==> config.mk <==
export PLATFORM = asap7
export DESIGN_NAME = mr_bus_arb
export DESIGN_NICKNAME = d
export VERILOG_FILES = /design/src/rtl/mr_bus_pkg.sv /design/src/rtl/mr_bus_inflight.sv /design/src/rtl/mr_bus_arb.sv
export SDC_FILE = /design/constraint.sdc
export NUM_CORES = 1
export LEC_CHECK = 0
export ABC_AREA = 0
export BUFFER_PORTS_ARGS = -buffer_cell BUFx2_ASAP7_75t_R
export CAP_MARGIN = 20
export CORE_AREA = 0.5 0.5 9.1 9.3
export CORNER = WC
export DETAILED_ROUTE_END_ITERATION = 10
export DIE_AREA = 0 0 9.6 9.8
export HOLD_SLACK_MARGIN = 12.0
export MAX_ROUTING_LAYER = M5
export PLACE_DENSITY = 0.78
export SETUP_SLACK_MARGIN = 15.0
export SLEW_MARGIN = 0
export SYNTH_ARGS = -nofsm -noshare
export SYNTH_HDL_FRONTEND = slang
export SYNTH_SLANG_ARGS = --single-unit
==> constraint.sdc <==
# times in ps, capacitances in fF
create_clock -name clk -period 410 [get_ports clk]
set_clock_uncertainty 20 [all_clocks]
set_input_delay 20.5 -clock clk [delete_from_list [all_inputs] [get_ports clk]]
set_output_delay 20.5 -clock clk [all_outputs]
set_load 5 [all_outputs]
==> src/rtl/mr_bus_pkg.sv <==
// Shared types and helpers for the memory-bus arbiter and its in-flight counter.
package mr_bus_pkg;

  localparam int XLEN      = 32;
  localparam int XLEN_GRAN = 2;
  localparam int ADR_W     = XLEN - XLEN_GRAN;
  localparam int SEL_W     = XLEN / 8;

  typedef enum logic [1:0] {
    GNT_NONE = 2'd0,
    GNT_I    = 2'd1,
    GNT_D    = 2'd2
  } gnt_e;

  // One Wishbone request as seen by the slave port.
  typedef struct packed {
    logic [ADR_W-1:0] adr;
    logic [XLEN-1:0]  dat;
    logic             we;
    logic [SEL_W-1:0] sel;
  } wb_req_t;

  // Counter width able to hold 0..max_out inclusive.
  function automatic int cnt_w(input int max_out);
    return $clog2(max_out + 1);
  endfunction

endpackage

==> src/rtl/mr_bus_inflight.sv <==
// Saturating up/down counter of accepted-but-uncompleted bus requests.
module mr_bus_inflight
  import mr_bus_pkg::*;
#(
  parameter int MAX_OUT = 2
) (
  input  logic clk,
  input  logic rst,
  input  logic inc_i,
  input  logic dec_i,
  input  logic clr_i,
  output logic full_o,
  output logic empty_o
);

  localparam int CNT_W = cnt_w(MAX_OUT);
  localparam logic [CNT_W-1:0] MAX_CNT = CNT_W'(MAX_OUT);

  logic [CNT_W-1:0] cnt_q, cnt_d;

  // Next count: clear wins; simultaneous inc and dec hold; both ends saturate.
  always_comb begin
    cnt_d = cnt_q;
    if (clr_i) begin
      cnt_d = '0;
    end else if (inc_i && !dec_i && (cnt_q != MAX_CNT)) begin
      cnt_d = cnt_q + CNT_W'(1);
    end else if (dec_i && !inc_i && (cnt_q != '0)) begin
      cnt_d = cnt_q - CNT_W'(1);
    end
  end

  // Count register.
  always_ff @(posedge clk) begin
    if (rst) cnt_q <= '0;
    else     cnt_q <= cnt_d;
  end

  assign full_o  = (cnt_q == MAX_CNT);
  assign empty_o = (cnt_q == '0);

  a_cnt_le_max: assert property (@(posedge clk) disable iff (rst) cnt_q <= MAX_CNT);

endmodule

==> src/rtl/mr_bus_arb.sv <==
// Two-master (fetch M_I, load/store M_D) to one-slave pipelined Wishbone arbiter.
module mr_bus_arb
  import mr_bus_pkg::*;
#(
  parameter int MAX_OUT = 2,
  parameter int RR_MODE = 0
) (
  input  logic             clk,
  input  logic             rst,
  input  logic [ADR_W-1:0] i_adr_i,
  input  logic             i_cyc_i,
  input  logic             i_stb_i,
  output logic             i_stall_o,
  output logic             i_ack_o,
  output logic             i_err_o,
  output logic [XLEN-1:0]  i_dat_o,
  input  logic [ADR_W-1:0] d_adr_i,
  input  logic [XLEN-1:0]  d_dat_i,
  input  logic             d_we_i,
  input  logic [SEL_W-1:0] d_sel_i,
  input  logic             d_cyc_i,
  input  logic             d_stb_i,
  output logic             d_stall_o,
  output logic             d_ack_o,
  output logic             d_err_o,
  output logic [XLEN-1:0]  d_dat_o,
  output logic [ADR_W-1:0] s_adr_o,
  output logic [XLEN-1:0]  s_dat_o,
  output logic             s_we_o,
  output logic [SEL_W-1:0] s_sel_o,
  output logic             s_cyc_o,
  output logic             s_stb_o,
  input  logic             s_stall_i,
  input  logic             s_ack_i,
  input  logic             s_err_i,
  input  logic [XLEN-1:0]  s_dat_i,
  output gnt_e             gnt_o
);

  gnt_e    state_q, state_d;
  logic    last_d_q, last_d_d;
  logic    cnt_inc, cnt_dec, cnt_clr, cnt_full, cnt_empty;
  logic    d_wins;
  wb_req_t i_req, d_req, s_req;

  // Fetch never writes and always reads the full word.
  always_comb begin
    i_req.adr = i_adr_i;
    i_req.dat = '0;
    i_req.we  = 1'b0;
    i_req.sel = '1;
    d_req.adr = d_adr_i;
    d_req.dat = d_dat_i;
    d_req.we  = d_we_i;
    d_req.sel = d_sel_i;
  end

  mr_bus_inflight #(.MAX_OUT(MAX_OUT)) u_inflight (
    .clk     (clk),
    .rst     (rst),
    .inc_i   (cnt_inc),
    .dec_i   (cnt_dec),
    .clr_i   (cnt_clr),
    .full_o  (cnt_full),
    .empty_o (cnt_empty)
  );

  // From idle, M_D takes a tie unless round-robin says it had the bus last.
  assign d_wins = d_cyc_i && (!i_cyc_i || (RR_MODE == 0) || !last_d_q);

  // Grant next-state plus request/response routing for the current owner.
  always_comb begin
    state_d   = state_q;
    s_req     = i_req;
    s_cyc_o   = 1'b0;
    s_stb_o   = 1'b0;
    i_stall_o = 1'b1;
    d_stall_o = 1'b1;
    i_ack_o   = 1'b0;
    i_err_o   = 1'b0;
    d_ack_o   = 1'b0;
    d_err_o   = 1'b0;
    cnt_clr   = 1'b0;
    case (state_q)
      GNT_NONE: begin
        if (d_wins)       state_d = GNT_D;
        else if (i_cyc_i) state_d = GNT_I;
      end
      GNT_I: begin
        s_req     = i_req;
        s_cyc_o   = i_cyc_i;
        s_stb_o   = i_cyc_i && i_stb_i && !cnt_full;
        i_stall_o = s_stall_i || cnt_full;
        i_ack_o   = s_ack_i;
        i_err_o   = s_err_i;
        // Dropping cyc ends the cycle; anything still in flight is abandoned.
        if (!i_cyc_i) begin
          cnt_clr = 1'b1;
          state_d = d_cyc_i ? GNT_D : GNT_NONE;
        end
      end
      GNT_D: begin
        s_req     = d_req;
        s_cyc_o   = d_cyc_i;
        s_stb_o   = d_cyc_i && d_stb_i && !cnt_full;
        d_stall_o = s_stall_i || cnt_full;
        d_ack_o   = s_ack_i;
        d_err_o   = s_err_i;
        if (!d_cyc_i) begin
          cnt_clr = 1'b1;
          state_d = i_cyc_i ? GNT_I : GNT_NONE;
        end
      end
      default: state_d = GNT_NONE;
    endcase
  end

  // Remember which master was granted most recently, for round-robin ties.
  always_comb begin
    last_d_d = last_d_q;
    if (state_d == GNT_D)      last_d_d = 1'b1;
    else if (state_d == GNT_I) last_d_d = 1'b0;
  end

  // Grant state and last-grant registers.
  always_ff @(posedge clk) begin
    if (rst) begin
      state_q  <= GNT_NONE;
      last_d_q <= 1'b1;
    end else begin
      state_q  <= state_d;
      last_d_q <= last_d_d;
    end
  end

  assign cnt_inc = s_stb_o && !s_stall_i;
  assign cnt_dec = s_ack_i || s_err_i;

  assign s_adr_o = s_req.adr;
  assign s_dat_o = s_req.dat;
  assign s_we_o  = s_req.we;
  assign s_sel_o = s_req.sel;
  assign i_dat_o = s_dat_i;
  assign d_dat_o = s_dat_i;
  assign gnt_o   = state_q;

  a_no_orphan_resp: assert property (@(posedge clk) disable iff (rst)
    ((state_q != GNT_NONE) && cnt_empty) |-> !(s_ack_i || s_err_i));
  a_ack_err_excl: assert property (@(posedge clk) disable iff (rst)
    !(s_ack_i && s_err_i));

endmodule

==> results.txt, run 1 <==
Final Hold Vio Count = 0
Drt drc = 0
R2R Path Start = gnt_o[1]
Setup WS pre-CTS = 26.2 ps
Max Clock Freq = 2.59 GHz
Placed Cells = 396
Worst path arrival time = 345 ps
Die area = 94.1 µm²
Yosys warns = 1
CP Buf/Inv Count = 3
Relative slew slack = 68.5%
Mean Syn Cell Area = 0.0873 µm²
Fraction of layout cells with a size suffix above 1 = 62.7%
Synth Register Bits = 4
Crit path from = gnt_o[1]
Clk sinks = 4
Vias/cell = 6.20
WL M2 = 207 µm
Die Wd = 9.60 µm
CP delay by family, top = buffers and inverters
TritonCTS Buffers = 3
CP max stage cell = DFFHQNx1
Port Buffers = 182
Worst VDD drop = 0.591 mV
Storage cell area = 1.18 µm²
Syn Std Cell Area = 19.7 µm²
Worst slew pin tran = 101 ps
Synth Instances = 226
Clock Latency Late Sink = 50 ps
Routability cong. = 0.581
Vias in the first global route = 2403
Post-synth net total = 364
Register-to-Register Path Depth = 5
Top Ports = 279
Worst hold slack = 18.7 ps
Stages on the worst setup path = 5
Total Routed Length = 686 µm
Outcome = finished, final reports clean
DR WL/cell = 1.65 µm
Worst-case clock buffer depth = 2
CTS H-tree lvls = 1
Fin nets = 490
Crit path to = s_adr_o[27]
Final setup vio count = 0
Die height = 9.80 µm
TritonCTS clock tree = done
Pwr dens = 2950 mW/mm²
Setup crit end kind = output pin
Detail Route Antenna Nets = 0
# diodes = 0
Sequential share of the synthesized area = 5.91%
Vias = 2572
Delay of the slowest critical-path stage = 100 ps
WS Path Type = reg -> out
P_leak = 428 nW
Reg clk slew, reported paths = 17 ps
Critical Path Fanout Max = 27
Post-route clock period utilization = 94.0%
Largest net degree at the start of global routing = 28
Min-delay worst type = in -> reg
Netlist cell types = 20
Critical Path RT = 370 ps
Starting Density = 26.8%
M4 Routed Length = 132 µm
Overall Global Routing Usage = 10.4%
Max Slew Vio Count = 0
Final worst slack = 24.5 ps
CP cell instances = INVx4, BUFx12f, AND3x1, AO21x1, BUFx2
Number of placement rows = 32
Setup_tns = 0 ps
First-pass GRT wire length = 1000 µm
Placed wire-length estimate = 564 µm
FF-to-FF setup slack = 39 ps
Root Buffer Master = BUFx2
Shortest period the worst path allows = 386 ps
Max Cap Viol = 0
Area added between synthesis and finish = 58.1%
Total grt overflow = 0
FILL cells = 411
Setup crit start kind = register
Core ar. = 73.7 µm²
WL M3 = 271 µm
Reg-to-Reg End = u_inflight.cnt_q[1]
Pre-antenna DRT Iters = 2
Setup repair after global routing missed its margin = true
Overall power = 92.1 µW
Fin cells = 415
Area of the multi-input gates = 11.8 µm²
DR iter-0 viols = 27
## registers in the layout (all words and copies together) (netlist names)
register / count
gnt_o: 2
u_inflight.cnt_q: 2
## how the worst min path moves through the flow
stage	start	to	cells past startpoint
finish	s_ack_i	u_inflight.cnt_q[1]	4
global route	s_ack_i	u_inflight.cnt_q[1]	4
CTS	s_ack_i	u_inflight.cnt_q[1]	4
detailed placement	s_dat_i[13]	d_dat_o[13]	0
global placement	s_dat_i[13]	d_dat_o[13]	0
floorplan	d_cyc_i	gnt_o[1]	1
## layout by cell type, fill, tap and decap left out
| cell type | count |
|---|---|
| OR4x1 | 1 |
| BUFx3 | 3 |
| INVx4 | 1 |
| AOI21x1 | 3 |
| BUFx2 | 201 |
| AO32x2 | 1 |
| AND3x2 | 1 |
| OAI21x1 | 1 |
| DFFHQNx1 | 3 |
| AND3x1 | 71 |
| DFFHQNx2 | 1 |
| BUFx6f | 4 |
| OA21x2 | 1 |
| AND2x2 | 2 |
| OA33x2 | 1 |
| BUFx12f | 2 |
| NAND2x2 | 1 |
| OA211x2 | 1 |
| NAND3x1 | 1 |
| OR3x1 | 8 |
| AO21x1 | 33 |
| INVx1 | 6 |
| NOR2x1 | 4 |
## stage by stage
step	area, µm²	util, %
6_report	31.2	42.3
5_1_grt	31.2	42.3
4_1_cts	30.7	41.6
3_5_place_dp	29.2	39.6
3_3_place_gp	29.2	39.6
2_1_floorplan	19.7	-
## layer usage
layer  share of wire, %  track usage [%]  up-vias
M7                    0                -        -
M6                    0                -        0
M5                   11             5.88        0
M4                   19             4.58      180
M3                   40             14.1      247
M2                   30             15.4     1180
M1                    -                -      965
## worst min-delay path, delay by kind of cell
kind	cells	cell delay, ps
buffers and inverters	2	48
AOI/OAI and AO/OA	1	29
and+or+nand+nor	1	11
## repair_timing
action,CTS,global route
cloned,1,0
hold endpoints to repair,3,0
endpoints found under the setup margin,63,55
hold buffers,8,0
setup buffers,3,3
gates resized for setup,12,3
pin swaps,0,0
## cells in the mapped netlist
library cell,number,share of area (%)
OAI21x1,1,0.59
AND2x2,2,0.89
NOR2x1,4,1.8
BUFx2,81,30
AOI21x1,3,1.8
AND3x1,71,31
OA21x2,1,0.52
AO32x2,1,0.66
OR4x1,1,0.52
NAND2x1,1,0.44
INVx4,1,0.44
OA211x2,1,0.59
NAND3x1,1,0.81
DFFHQNx1,4,5.9
INVx1,6,1.3
AND3x2,1,0.52
AO21x1,33,15
OA33x2,1,0.74
OR3x1,8,3.5
BUFx6f,4,3.0
## layout make-up
| cell class | count | share of cell area [%] |
|---|---|---|
| inverters | 7 | 1.12 |
| flip-flops and latches | 4 | 3.78 |
| repair buffers | 206 | 50.4 |
| well taps | 64 | 5.98 |
| multi-input cells | 130 | 37.8 |
| clock buffers | 4 | 0.934 |
## cells by family after synthesis
logic type	share of synthesized area, %
AOI/OAI and AO/OA	19.5
buffers and inverters	34.6
and+or+nand+nor	40.0
DFF	5.91
## report_power, final
part           total [mW]  switching (mW)  internal (mW)
Combinational      0.0709          0.0379         0.0326
Clock              0.0114         0.00384        0.00757
Sequential        0.00987        0.000372        0.00949
(Power assumes the default switching activity.)
==> run 2, diff against run 1 <==
Settings changed: ABC_AREA 0 to 1, CORE_AREA 0.5 0.5 9.1 9.3 to 0.5 0.5 9.2 9.4, DIE_AREA 0 0 9.6 9.8 to 0 0 9.7 9.9.
==> results.txt, run 2 <==
Count leader, synth = BUFx2
Vias = 2562
Top area cells in the synthesized netlist = AND3x1 29%, BUFx2 27%, AO21x1 14%
WL M3 = 282 µm
WS Path Type = reg -> out
Placed Cells = 408
Netlist cell types = 23
Xor-xnor portion of the synthesized cell area = 0%
Hold Path Origin = rst
Yosys warns = 1
CP dominant cell by count = BUFx6f
M4 Routed Length = 113 µm
Synth Register Bits = 4
Synth cell count leaders = 78 x BUFx2, 70 x AND3x1, 34 x AO21x1
Overall Global Routing Usage = 11.0%
Clock Latency Late Sink = 50 ps
Die Wd = 9.70 µm
DR iter-0 viols = 60
R2R Path Start = gnt_o[0]
Routability cong. = 0.593
Mean Syn Cell Area = 0.0905 µm²
Reg clk slew, reported paths = 15 ps
Setup repair after global routing missed its margin = true
Total Routed Length = 710 µm
Compound-Gate Fraction of Synth Area = 18.7%
Setup crit end kind = output pin
Drt drc = 0
Worst slew pin tran = 78.9 ps
Max Slew Vio Count = 0
Final Hold Vio Count = 0
CP delay by family, top = buffers and inverters
Fraction of layout cells with a size suffix above 1 = 60.9%
Max Cap Viol = 0
Outcome = finished, final reports clean
TritonCTS clock tree = done
Overall power = 97.7 µW
Placed wire-length estimate = 571 µm
Detail Route Antenna Nets = 0
Placed instance area = 30.9 µm²
Post-route clock period utilization = 98.7%
Critical Path Fanout Max = 11
Crit path from = gnt_o[0]
Adder-Cell Fraction of Synth Area = 0%
Shortest period the worst path allows = 405 ps
Syn Std Cell Area = 21.2 µm²
Most area-hungry cell type in the Yosys netlist = AND3x1
CP Buf/Inv Count = 5
Die height = 9.90 µm
# diodes = 0
Fin cells = 425
Delay of the slowest critical-path stage = 116 ps
Max Clock Freq = 2.47 GHz
Vias in the first global route = 2520
Simple logic cell fraction of the synthesized area = 41.7%
Finished layout cell area = 33.4 µm²
Total grt overflow = 0
Sequential share of the synthesized area = 5.51%
Synth async-reset ratio = 0%
Port Buffers = 182
WL M2 = 232 µm
CP max stage cell = DFFHQNx3
Relative slew slack = 75.3%
Fin nets = 500
Largest family of logic cells by synthesized area = simple AND/OR/NAND/NOR gates
Largest net degree at the start of global routing = 38
Yosys top cell area share = 28.9%
P_leak = 472 nW
Number of placement rows = 32
Die area = 96.0 µm²
Worst hold slack = 14.9 ps
TritonCTS Buffers = 3
Critical Path RT = 370 ps
CP cell instances = BUFx6f, INVx11, NOR2x2, INVx3, BUFx6f, AO21x1, BUFx3
Pre-antenna DRT Iters = 3
DR WL/cell = 1.67 µm
Top Ports = 279
Core ar. = 74.6 µm²
Final setup vio count = 0
Ys flop type = DFFHQNx1
Pwr dens = 2930 mW/mm²
Worst path arrival time = 364 ps
Starting Density = 28.4%
Area added between synthesis and finish = 57.6%
Synth Instances = 234
Worst-case clock buffer depth = 2
Min-delay worst type = in -> reg
Setup crit start kind = register
Vias/cell = 6.03
First-pass GRT wire length = 1100 µm
CTS H-tree lvls = 1
Worst VDD drop = 0.657 mV
Root Buffer Master = BUFx2
Commonest non-fill, non-tap cell in the layout = BUFx2
Post-synth net total = 372
Clk sinks = 4
Most frequent cells in the layout = 165 x BUFx2, 70 x AND3x1, 34 x AO21x1, 34 x BUFx3, 10 x BUFx6f
==> run 2: worst register-to-register path, stage delays in order, from the launching register on <==
cell	delay, ps
DFFHQNx3	116
BUFx6f	43
INVx11	12
NOR2x2	17
BUFx6f	33
NAND3x2	23
AOI21x1	32
NAND2x2	33
AOI21x1	21
NOR3x1	23
==> run 2: cell type report <==
type	count	area, µm²
tap	64	1.87
timing repair buffer	206	16.4
fill	427	41.3
sequential	4	1.20
clock buffer	4	0.292
inverter	12	0.787
multi-input combinational	135	12.8
==> run 2: stage by stage <==
stage	setup WS [ps]	TNS (ps)	util (%)
finish	5.44	0	44.7
floorplan	66.2	0	-
global route	-4.25	-5.36	44.7
CTS	-0.260	-0.260	43.8
detailed placement	13.0	0	41.4
global placement	14.5	0	41.4
==> run 2: logic make-up (layout without fill, tap and decap cells) <==
logic type	count (synthesis)	in the layout
AND/OR/NAND/NOR	93	93
flip-flops	4	4
AO/OA/AOI/OAI	42	42
buffers and inverters	95	222
==> run 2: final timing paths <==
kind,end,slack (ps),depth (start not counted)
setup / recovery,s_adr_o[10],5,7
hold / removal,gnt_o[0],15,4
setup reg to reg,u_inflight.cnt_q[1],18,9
hold reg to reg,u_inflight.cnt_q[1],90,2
==> run 2: metal layers <==
layer / share of wire (%) / global-route usage, % / vias to the layer above
M6: 0 / - / 0
M2: 33 / 16.6 / 1141
M5: 11 / 5.10 / 0
M4: 16 / 4.77 / 191
M7: 0 / - / -
M3: 40 / 15.5 / 246
M1: - / - / 984
==> run 2: what timing repair did <==
action	CTS	global route
cloned	1	0
setup buffers	7	2
endpoints found under the hold margin	2	0
setup endpoints to repair	66	34
gates resized for setup	39	20
hold buffers	3	0
pin swaps	3	26
==> run 2: power breakdown <==
part	leakage [nW]	internal (mW)	switching, mW
Combinational	457	0.0357	0.0400
Clock	3.77	0.00757	0.00403
Sequential	11.6	0.00955	0.000412
